$ cat src/rtl/vga_timing_detect_if.sv
// Video input and measurement result bundle for vga_timing_detect.
// master drives the video inputs; slave is the detector side.
`timescale 1ns/1ps
interface vga_timing_detect_if;
    logic        hsync_in;
    logic        vsync_in;
    logic        de_in;
    logic        de;
    logic [9:0]  sx;
    logic [9:0]  sy;
    logic        frame;
    logic        locked;
    logic        mode_ok;
    logic [10:0] h_total;
    logic [10:0] h_active;
    logic [9:0]  v_total;
    logic [9:0]  v_active;

    modport master (
        output hsync_in, vsync_in, de_in,
        input  de, sx, sy, frame, locked, mode_ok, h_total, h_active, v_total, v_active
    );

    modport slave (
        input  hsync_in, vsync_in, de_in,
        output de, sx, sy, frame, locked, mode_ok, h_total, h_active, v_total, v_active
    );
endinterface

$ cat src/rtl/vga_timing_detect.sv
// Receive-side VGA timing detector: measures line/frame geometry, recovers sx/sy, reports lock.
// Optional macro VGA_TDET_AUTOPOL_EN enables per-signal sync polarity detection (default: active-low).
`timescale 1ns/1ps
module vga_timing_detect #(
    parameter int LOCK_FRAMES  = 2,
    parameter int H_TOTAL_EXP  = 1056,
    parameter int H_ACTIVE_EXP = 800,
    parameter int V_TOTAL_EXP  = 628,
    parameter int V_ACTIVE_EXP = 600
) (
    input logic               clk_pix,
    input logic               rst_pix,
    vga_timing_detect_if.slave vid
);
    typedef enum logic [1:0] {SEARCH, MEASURE, CHECK, LOCKED} state_t;

    state_t      state;
    logic [3:0]  match_cnt;
    logic        locked_r;
    logic        hs_q, hs_qq, vs_q, vs_qq, de_q, de_qq;
    logic        hs_act_q, hs_act_qq, vs_act_q, vs_act_qq;
    logic [10:0] hcnt, rcnt, hl_len, ar_len;
    logic        hl_valid, ar_valid, frame_bad;
    logic [9:0]  lcnt, acnt;
    logic [9:0]  sx_r, sy_r;
    logic [10:0] h_total_r, h_active_r;
    logic [9:0]  v_total_r, v_active_r;

`ifdef VGA_TDET_AUTOPOL_EN
    // Idle levels are sampled while de rises, i.e. well outside any sync pulse.
    logic hs_idle, vs_idle;
    always_ff @(posedge clk_pix or posedge rst_pix) begin
        if (rst_pix) begin
            hs_idle <= 1'b1;
            vs_idle <= 1'b1;
        end else if (de_q && !de_qq) begin
            hs_idle <= hs_q;
            vs_idle <= vs_q;
        end
    end
    assign hs_act_q  = hs_q  ^ hs_idle;
    assign hs_act_qq = hs_qq ^ hs_idle;
    assign vs_act_q  = vs_q  ^ vs_idle;
    assign vs_act_qq = vs_qq ^ vs_idle;
`else
    assign hs_act_q  = ~hs_q;
    assign hs_act_qq = ~hs_qq;
    assign vs_act_q  = ~vs_q;
    assign vs_act_qq = ~vs_qq;
`endif

    logic h_edge, v_edge, de_rise, de_fall;
    assign h_edge  = hs_act_q & ~hs_act_qq;
    assign v_edge  = vs_act_q & ~vs_act_qq;
    assign de_rise = de_q & ~de_qq;
    assign de_fall = ~de_q & de_qq;

    logic [10:0] line_len, run_len, ht_fin, ha_fin;
    logic [9:0]  vt_fin, va_fin;
    logic        line_bad, run_bad, bad_fin, timeout, match, store;

    assign line_len = (hcnt == '1) ? hcnt : hcnt + 11'd1;
    assign run_len  = (rcnt == '1) ? rcnt : rcnt + 11'd1;
    assign line_bad = h_edge && hl_valid && (line_len != hl_len);
    assign run_bad  = de_fall && ar_valid && (run_len != ar_len);

    // Frame totals including any event landing on the vsync edge cycle itself.
    assign ht_fin  = (h_edge && !hl_valid) ? line_len : hl_len;
    assign ha_fin  = (de_fall && !ar_valid) ? run_len : ar_len;
    assign vt_fin  = (h_edge && lcnt != '1) ? lcnt + 10'd1 : lcnt;
    assign va_fin  = (de_fall && acnt != '1) ? acnt + 10'd1 : acnt;
    assign bad_fin = frame_bad | line_bad | run_bad;
    assign timeout = (hcnt == '1) || (lcnt == '1);
    assign match   = !bad_fin && (ht_fin == h_total_r) && (ha_fin == h_active_r) &&
                     (vt_fin == v_total_r) && (va_fin == v_active_r);
    assign store   = v_edge && !timeout &&
                     ((state == MEASURE) || (state == CHECK && !match) || (state == LOCKED && !match));

    always_ff @(posedge clk_pix or posedge rst_pix) begin
        if (rst_pix) begin
            hs_q <= 1'b0;  hs_qq <= 1'b0;
            vs_q <= 1'b0;  vs_qq <= 1'b0;
            de_q <= 1'b0;  de_qq <= 1'b0;
            hcnt <= '0;    rcnt <= '0;
            lcnt <= '0;    acnt <= '0;
            hl_len <= '0;  hl_valid <= 1'b0;
            ar_len <= '0;  ar_valid <= 1'b0;
            frame_bad <= 1'b0;
            sx_r <= '0;    sy_r <= '0;
        end else begin
            hs_q <= vid.hsync_in;  hs_qq <= hs_q;
            vs_q <= vid.vsync_in;  vs_qq <= vs_q;
            de_q <= vid.de_in;     de_qq <= de_q;
            hcnt <= h_edge ? '0 : line_len;
            rcnt <= de_qq ? run_len : '0;
            if (v_edge) begin
                lcnt      <= '0;
                acnt      <= '0;
                hl_valid  <= 1'b0;
                ar_valid  <= 1'b0;
                frame_bad <= 1'b0;
            end else begin
                lcnt <= vt_fin;
                acnt <= va_fin;
                if (h_edge && !hl_valid) begin
                    hl_len   <= line_len;
                    hl_valid <= 1'b1;
                end
                if (de_fall && !ar_valid) begin
                    ar_len   <= run_len;
                    ar_valid <= 1'b1;
                end
                if (line_bad || run_bad)
                    frame_bad <= 1'b1;
            end
            if (de_rise)
                sx_r <= '0;
            else if (de_q && de_qq && sx_r != '1)
                sx_r <= sx_r + 10'd1;
            if (v_edge)
                sy_r <= '0;
            else if (de_fall && sy_r != '1)
                sy_r <= sy_r + 10'd1;
        end
    end

    always_ff @(posedge clk_pix or posedge rst_pix) begin
        if (rst_pix) begin
            h_total_r  <= '0;
            h_active_r <= '0;
            v_total_r  <= '0;
            v_active_r <= '0;
        end else if (store) begin
            h_total_r  <= ht_fin;
            h_active_r <= ha_fin;
            v_total_r  <= vt_fin;
            v_active_r <= va_fin;
        end
    end

    always_ff @(posedge clk_pix or posedge rst_pix) begin
        if (rst_pix) begin
            state     <= SEARCH;
            match_cnt <= '0;
            locked_r  <= 1'b0;
        end else if (timeout) begin
            state     <= SEARCH;
            match_cnt <= '0;
            locked_r  <= 1'b0;
        end else if (v_edge) begin
            case (state)
                SEARCH:  state <= MEASURE;
                MEASURE: begin
                    match_cnt <= '0;
                    state     <= CHECK;
                end
                CHECK: begin
                    if (match) begin
                        match_cnt <= match_cnt + 4'd1;
                        if (int'(match_cnt) + 1 >= LOCK_FRAMES) begin
                            state    <= LOCKED;
                            locked_r <= 1'b1;
                        end
                    end else begin
                        match_cnt <= '0;
                    end
                end
                LOCKED: begin
                    if (!match) begin
                        match_cnt <= '0;
                        state     <= CHECK;
                        locked_r  <= 1'b0;
                    end
                end
                default: state <= SEARCH;
            endcase
        end
    end

    assign vid.de       = de_qq;
    assign vid.sx       = sx_r;
    assign vid.sy       = sy_r;
    assign vid.frame    = v_edge;
    assign vid.locked   = locked_r;
    assign vid.h_total  = h_total_r;
    assign vid.h_active = h_active_r;
    assign vid.v_total  = v_total_r;
    assign vid.v_active = v_active_r;
    assign vid.mode_ok  = locked_r &&
                          (h_total_r  == 11'(H_TOTAL_EXP))  && (h_active_r == 11'(H_ACTIVE_EXP)) &&
                          (v_total_r  == 10'(V_TOTAL_EXP))  && (v_active_r == 10'(V_ACTIVE_EXP));
endmodule

$ cat src/flat_wrapper.sv
// flat-port wrapper written by rule: the top's interface ports become plain ports
module vga_timing_detect_flat 
#(
    parameter int LOCK_FRAMES  = 2,
    parameter int H_TOTAL_EXP  = 1056,
    parameter int H_ACTIVE_EXP = 800,
    parameter int V_TOTAL_EXP  = 628,
    parameter int V_ACTIVE_EXP = 600
)
  (clk_pix, rst_pix, vid_hsync_in, vid_vsync_in, vid_de_in, vid_de, vid_sx, vid_sy, vid_frame, vid_locked, vid_mode_ok, vid_h_total, vid_h_active, vid_v_total, vid_v_active);
  vga_timing_detect_if vid_i ();
  input logic clk_pix;
  input logic rst_pix;
  input wire logic [$bits(vid_i.hsync_in)-1:0] vid_hsync_in;
  input wire logic [$bits(vid_i.vsync_in)-1:0] vid_vsync_in;
  input wire logic [$bits(vid_i.de_in)-1:0] vid_de_in;
  output wire logic [$bits(vid_i.de)-1:0] vid_de;
  output wire logic [$bits(vid_i.sx)-1:0] vid_sx;
  output wire logic [$bits(vid_i.sy)-1:0] vid_sy;
  output wire logic [$bits(vid_i.frame)-1:0] vid_frame;
  output wire logic [$bits(vid_i.locked)-1:0] vid_locked;
  output wire logic [$bits(vid_i.mode_ok)-1:0] vid_mode_ok;
  output wire logic [$bits(vid_i.h_total)-1:0] vid_h_total;
  output wire logic [$bits(vid_i.h_active)-1:0] vid_h_active;
  output wire logic [$bits(vid_i.v_total)-1:0] vid_v_total;
  output wire logic [$bits(vid_i.v_active)-1:0] vid_v_active;
  assign vid_i.hsync_in = vid_hsync_in;
  assign vid_i.vsync_in = vid_vsync_in;
  assign vid_i.de_in = vid_de_in;
  assign vid_de = vid_i.de;
  assign vid_sx = vid_i.sx;
  assign vid_sy = vid_i.sy;
  assign vid_frame = vid_i.frame;
  assign vid_locked = vid_i.locked;
  assign vid_mode_ok = vid_i.mode_ok;
  assign vid_h_total = vid_i.h_total;
  assign vid_h_active = vid_i.h_active;
  assign vid_v_total = vid_i.v_total;
  assign vid_v_active = vid_i.v_active;
  vga_timing_detect #(.LOCK_FRAMES(LOCK_FRAMES), .H_TOTAL_EXP(H_TOTAL_EXP), .H_ACTIVE_EXP(H_ACTIVE_EXP), .V_TOTAL_EXP(V_TOTAL_EXP), .V_ACTIVE_EXP(V_ACTIVE_EXP)) u_core (.clk_pix(clk_pix), .rst_pix(rst_pix), .vid(vid_i));
endmodule
$ cat config.mk
export PLATFORM = ihp-sg13g2
export DESIGN_NAME = vga_timing_detect_flat
export DESIGN_NICKNAME = d
export VERILOG_FILES = /design/src/rtl/vga_timing_detect_if.sv /design/src/rtl/vga_timing_detect.sv /design/src/flat_wrapper.sv
export SDC_FILE = /design/constraint.sdc
export NUM_CORES = 1
export LEC_CHECK = 0
export BUFFER_PORTS_ARGS = -buffer_cell sg13g2_buf_2
export CORE_MARGIN = 35
export CORE_UTILIZATION = 61
export CTS_CLUSTER_DIAMETER = 120
export CTS_CLUSTER_SIZE = 8
export DETAILED_ROUTE_END_ITERATION = 16
export GPL_TIMING_DRIVEN = 0
export PLACE_DENSITY_LB_ADDON = 0.12
export SETUP_SLACK_MARGIN = 0.2
export SYNTH_ARGS = -nofsm -noshare
export SYNTH_HDL_FRONTEND = slang
export SYNTH_SLANG_ARGS = --single-unit
$ cat constraint.sdc
create_clock -name clk_pix -period 5.7 [get_ports clk_pix]
set_input_delay 0.285 -clock clk_pix [delete_from_list [all_inputs] [get_ports clk_pix]]
set_output_delay 0.285 -clock clk_pix [all_outputs]
set_load 0.05 [all_outputs]
* After elaboration in Yosys (flattened, before gate mapping) *
Cells that the tools add are included.
W data, S select, Z words.

operators by class
  mux-type cells = 37
  add/subtract/negate cells = 8
  equal/unequal tests = 23
  bitwise gates (word level) = 10
  reductions and logical operators = 44
  magnitude comparators = 1

operators with widths
  cell                     count
  $mux W10                 8
  $mux W11                 6
  $add A10 B1 Y10 const B  4
  $ne A10 B10 Y1 const B   4
  $eq A11 B11 Y1 const B   3
  $ge A32 B3 Y1 const B    1
  $eq A10 B10 Y1 const B   3
  $logic_and A1 B1 Y1      23
  $add A11 B1 Y11 const B  2
  $eq A11 B11 Y1           2
  $ne A11 B11 Y1           2
  $eq A10 B10 Y1           2
  $mux W4                  4
  $pmux W4 S3              1
  $reduce_bool A2 Y1       6
  $eq A11 B10 Y1 const B   1
  $mux W1                  11
  $mux W2                  5
  $pmux W2 S4              1
  $ne A3 B2 Y1 const B     2
  $add A4 B1 Y5 const B    1
  $logic_not A1 Y1         5
  $reduce_and A5 Y1        1
  $add A4 B1 Y4 const B    1
  other kinds (13)         24

word-level totals
  logic and storage cells = 147
  output and inout bits = 66
  flip-flop bits (word level) = 142
  bits of input ports = 5

* Logic depth before layout (Yosys ltp) *
  depth in word-level cells = 16
  depth in mapped cells = 15
  gate-level depth less buffers = 10

* Worst setup path after synthesis *
Ideal clock, no wire load.

  path type = register to register
  from = register u_core.de_qq (netlist: u_core.vid.de)
  to = register u_core.h_active_r[3] (netlist: u_core.vid.h_active[3])
  path buffers = 5
  path slack = 3.471 ns
  stages on the path, launching flop included = 16
  clock period less this slack = 2.229 ns
  data required time = 5.579 ns
  library setup time = 0.121 ns
  data arrival time = 2.109 ns
  cell sequence = dfrbpq_1 > buf_2 > nand3b_1 > buf_2 > buf_2 > or2_1 > a221oi_1 > and4_1 > nand4_1 > nor4_1 > and4_1 > and4_1 > nor2_2 > buf_8 > buf_16 > mux2_1

on the way
  cells in the longest elaborated chain, start to end = 14
  elaborated cells on any way between the ends = 21
  those cells by class = eq/ne (2); mux (2); bitwise (2); reduce/logical (15)

ends and longest elaborated chain
  element                                                            line                      RTL
  start, declared                                                    vga_timing_detect.sv:20   logic hs_q, hs_qq, vs_q, vs_qq, de_q, de_qq;
  start signal, assigned                                             vga_timing_detect.sv:93   de_q <= vid.de_in; de_qq <= de_q;
  $and A1 B1 Y1 (*)                                                  vga_timing_detect.sv:56   assign de_fall = ~de_q & de_qq;
  parallel branches: the longest is 13 deep, another holds $mux W11  n/a
  end signal, assigned                                               vga_timing_detect.sv:135  h_active_r <= ha_fin;
  end, declared                                                      vga_timing_detect.sv:26   logic [10:0] h_total_r, h_active_r;

Mark *: on every way between the ends.
A chain may end at the register's enable or synchronous reset.

* Worst setup path after layout *
  from = register u_core.hcnt[0]
  to = register u_core.h_active_r[9] (netlist: u_core.vid.h_active[9])

on the way
  cells in the longest elaborated chain, start to end = 16
  elaborated cells on any way between the ends = 23
  those cells by class = add/sub (1); eq/ne (3); mux (2); bitwise (2); reduce/logical (15)

ends and longest elaborated chain
  element                                                   line                                              RTL
  start, declared                                           vga_timing_detect.sv:22                           logic [10:0] hcnt, rcnt, hl_len, ar_len;
  start signal, assigned                                    vga_timing_detect.sv:94                           hcnt <= h_edge ? '0 : line_len;
  $add A11 B1 Y11 / $eq A11 B11 Y1 (equally long branches)  vga_timing_detect.sv:62, vga_timing_detect.sv:73
  $mux W11                                                  vga_timing_detect.sv:62                           assign line_len = (hcnt == '1) ? hcnt : hcnt + 11'd1;
  $ne A11 B11 Y1                                            vga_timing_detect.sv:64                           assign line_bad = h_edge && hl_valid && (line_len != hl_len);
  $logic_and A1 B1 Y1                                       vga_timing_detect.sv:64
  $or A1 B1 Y1 (2 in a row)                                 vga_timing_detect.sv:72                           assign bad_fin = frame_bad | line_bad | run_bad;
  $logic_not A1 Y1                                          vga_timing_detect.sv:74                           assign match = !bad_fin && (ht_fin == h_total_r) && (ha_fin == h_active_r) &&
  $logic_and A1 B1 Y1 (3 in a row)                          vga_timing_detect.sv:74
  $logic_and A1 B1 Y1                                       vga_timing_detect.sv:75                           (vt_fin == v_total_r) && (va_fin == v_active_r);
  $logic_not A1 Y1                                          vga_timing_detect.sv:77                           ((state == MEASURE) || (state == CHECK && !match) || (state == LOCKED && !match));
  $logic_and A1 B1 Y1                                       vga_timing_detect.sv:77
  $logic_or A1 B1 Y1 (2 in a row)                           vga_timing_detect.sv:77
  $logic_and A1 B1 Y1 (*)                                   vga_timing_detect.sv:76                           assign store = v_edge && !timeout &&

Mark *: on every way between the ends. The rest lies on a longest branch, timed or not.

==> summary.md <==
| Metric | Value |
|---|---|
| Status | `finished, violations left` |
| Failing checks | `fanout limit` |
| Synth Instances | `between 1,000 and 1,500` |
| Crit path launch type | `register` |
| Wl on Metal2 | `18,700 um` |
| Vias per cell | `between 6 and 7` |
| Fin nets | `1,197` |
| Post-CTS Setup Inserts | `0` |
| Worst EP required | `5.94 ns` |
| Vias in the first global route | `7,956` |
| Pre-CTS setup slack | `between 2 and 3 ns` |
| Largest area contributor in the netlist | `dfrbpq_1` |
| Syn Area/Cell | `16.0 sq um` |
| Min Tclk post-route | `3.28 ns` |
| Rel. slew slack | `85.5%` |
| Most frequent cells after synthesis | `dfrbpq_1, nor2_1, mux2_1, nand2_1, o21ai_1` |
| Die Ht | `233 um` |
| Clock root cell | `buf_8` |
| Crit share post-route | `57.6%` |
| Synth-to-layout area growth | `16.7%` |
| Ports | `71` |
| WL/cell | `30.7 um` |
| Launch point of the worst path | `u_core.hcnt[0]$_DFF_PP0_` |
| Hold WC Path Type | `register to register` |
| Final wirelength | `about 37,000 um` |
| Fill count | `1,197` |
| Number of diodes | `0` |
| CTS H-tree lvls | `5` |
| Critical Path End Type | `register` |
| DRT antenna net count | `0` |
| Port bufs | `70` |
| Largest net degree at the start of global routing | `17` |
| Pwr Density | `181 mW/mm^2` |
| Setup_tns | `0 ns` |
| First-pass GRT wire length | `55,900 um` |
| Register area share after synthesis | `43.2%` |
| Synthesized net count | `1,013` |
| Final hold violation count | `0` |
| Residual DRC | `0` |
| Worst-path clk slew | `approximately 0.020 ns` |
| Area of the multi-input gates | `0.00779 sq mm` |
| Core box area | `roughly 0.026 sq mm` |
| Peak Freq | `0.305 GHz` |
| Max cap viols | `0` |
| Drt pass-1 iters | `5` |
| Max-fanout violation count | `1` |
| Yosys Warn Count | `1` |
| Initial Util | `between 60% and 70%` |
| RD Place Congestion | `0.511` |
| Initial drt markers | `651` |
| Netlist cell types | `35` |
| Die area | `0.0541 sq mm` |
| Cts hold-fix bufs | `3` |
| Share of layout cells above drive strength 1 | `14.1%` |
| CTS tree | `built` |
| Setup Viol. Count Final | `0` |
| Antenna violations before repair | `0` |
| RSZ-0062 raised after global routing | `no` |
| Core Rows | `42` |
| Maximum VDD drop | `~2.1 mV` |
| Max clock buf depth | `3` |
| Seq. cell area | `about 0.0070 sq mm` |
| Hold path startpoint | `u_core.de_q$_DFF_PP0_` |
| Top_reg_cell synth | `dfrbpq_1` |
| Worst-Margin Slew | `0.365 ns` |
| Total CTS buffers | `49` |
| Hpwl dp | `28,500 um` |
| GRT overflow | `0` |
| CP Class | `register to register` |
| Horiz. Die Dim | `233 um` |
| Crit-path max FO | `8` |
| Tap cells | `0` |
| Synth Register Bits | `roughly 140` |
| Lkg Pwr | `~560 nW` |
| Resized cells post-CTS | `0` |
| R2r setup slk | `2.42 ns` |
| R2R Path Start | `u_core.hcnt[0]$_DFF_PP0_` |
| Slew Viols, Final | `0` |
| Mapped Area | `0.0161 sq mm` |
| Synth area leaders | `dfrbpq_1, mux2_1, nor2_1` |
| Worst Path Arrival | `3.53 ns` |
| Total GRT Usage | `8.84%` |
| Top sig layer | `Metal5` |
| Routed via count | `8,026` |
| Setup WS post-layout | `2.42 ns` |
| Most common cell in the netlist | `dfrbpq_1` |
| CTS Sinks | `142` |
| Top cell type's share of synthesized area | `a little over two fifths` |
| Clock skew | `0.0126 ns` |
| Metal3 WL | `16,300 um` |
| Metal4 wire length | `between 1500 and 2000 um` |
| Clk Latency, worst-skew pair | `0.37 ns` |
-- registers in the layout, summed over array words and instances (netlist names), 2 cells and up --
register	flops
u_core.state	2
u_core.vid.h_total	11
u_core.ar_len	11
u_core.vid.sy	10
u_core.vid.sx	10
u_core.vid.v_total	10
u_core.hcnt	11
u_core.match_cnt	4
u_core.rcnt	11
u_core.hl_len	11
u_core.acnt	10
u_core.vid.v_active	10
u_core.vid.h_active	11
u_core.lcnt	10
-- placed cells by master (no fill, tap or decap), types with 13 or more instances in the layout --
master    Yosys  layout
nor2_1       94      94
nand2_1      74      74
and2_1       35      35
mux2_1       78      78
a22oi_1      14      14
inv_1        53      67
nand2b_1     32      32
dfrbpq_1    142     142
buf_16        4      20
buf_2        24      94
nor2b_1      16      16
buf_1        44     104
nand4_1      26      26
a21oi_1      52      52
a221oi_1     13      13
buf_8        15      48
nor4_1       27      27
nand3_1      29      29
xnor2_1      33      33
nor3_1       38      38
and4_1       18      18
xor2_1       27      27
o21ai_1      66      66
-- layout make-up --
cell class,instances,area share [%]
multi-input combinational,725,41.4
sequential,142,37.0
clock buffer,49,7.99
timing repair buffer,133,5.95
buffer,88,5.78
inverter,53,1.53
clock inverter,14,0.405
-- worst max-delay path, stage by stage, from the launching register on --
cell,delay (ns)
dfrbpq_1,0.18
buf_8,0.08
buf_1,0.16
nand4_1,0.17
buf_4,0.11
buf_1,0.16
nor2_1,0.08
buf_2,0.10
buf_1,0.18
a221oi_1,0.22
xnor2_1,0.14
or4_1,0.20
nor4_1,0.20
and4_1,0.27
and4_1,0.22
nor2_2,0.05
buf_8,0.10
buf_16,0.08
buf_1,0.23
mux2_1,0.19
-- metal layers --
layer | up-vias | GRT usage [%]
Metal1 | 3966 | -
Metal2 | 3749 | 21.8
Metal3 | 309 | 14.1
Metal4 | 2 | 0.298
Metal5 | - | 0
-- where the power goes --
part	total, W	internal [W]	switching [W]
sequential	0.00158	0.00150	0.0000807
combinational	0.000628	0.000255	0.000373
clock	0.00121	0.000839	0.000367
total	0.00342	0.00259	0.000821
-- worst paths after layout --
| path | endpoint | cells past startpoint |
|---|---|---|
| worst max-delay path | u_core.vid.h_active[9]$_DFFE_PP0P_ | 19 |
| worst min-delay path | u_core.vid.de$_DFF_PP0_ | 0 |
| worst max register to register | u_core.vid.h_active[9]$_DFFE_PP0P_ | 19 |
| worst min register to register | u_core.vid.de$_DFF_PP0_ | 0 |
| max in group asynchronous | u_core.hcnt[4]$_DFF_PP0_ | 6 |
| min in group asynchronous | u_core.vs_qq$_DFF_PP0_ | 4 |
-- cells by family (layout without fill, tap and decap cells) --
kind of cell	Yosys count	in the layout	synth area share (%)
AND/OR/NAND/NOR	431	431	24.5
buffers and inverters	141	337	8.53
AO/OA/AOI/OAI	155	155	9.54
flip-flops	142	142	43.2
multiplexers	79	79	8.90
XOR/XNOR	60	60	5.40
-- metrics by stage --
step	instance area, sq um	total power, W	utilization [%]	hold slack, ns	std cells
after global routing	18800	0.00353	73.1	0.211	1204
after global placement	16800	0.00221	65.0	0.195	1078
after detailed placement	17200	0.00221	66.7	0.195	1138
final	18800	0.00342	73.1	0.203	1204
after floorplan	16100	0.00203	-	0.191	1008
after CTS	18800	0.00342	73.1	0.201	1204
No activity file was read; power rests on OpenSTA's default activity.
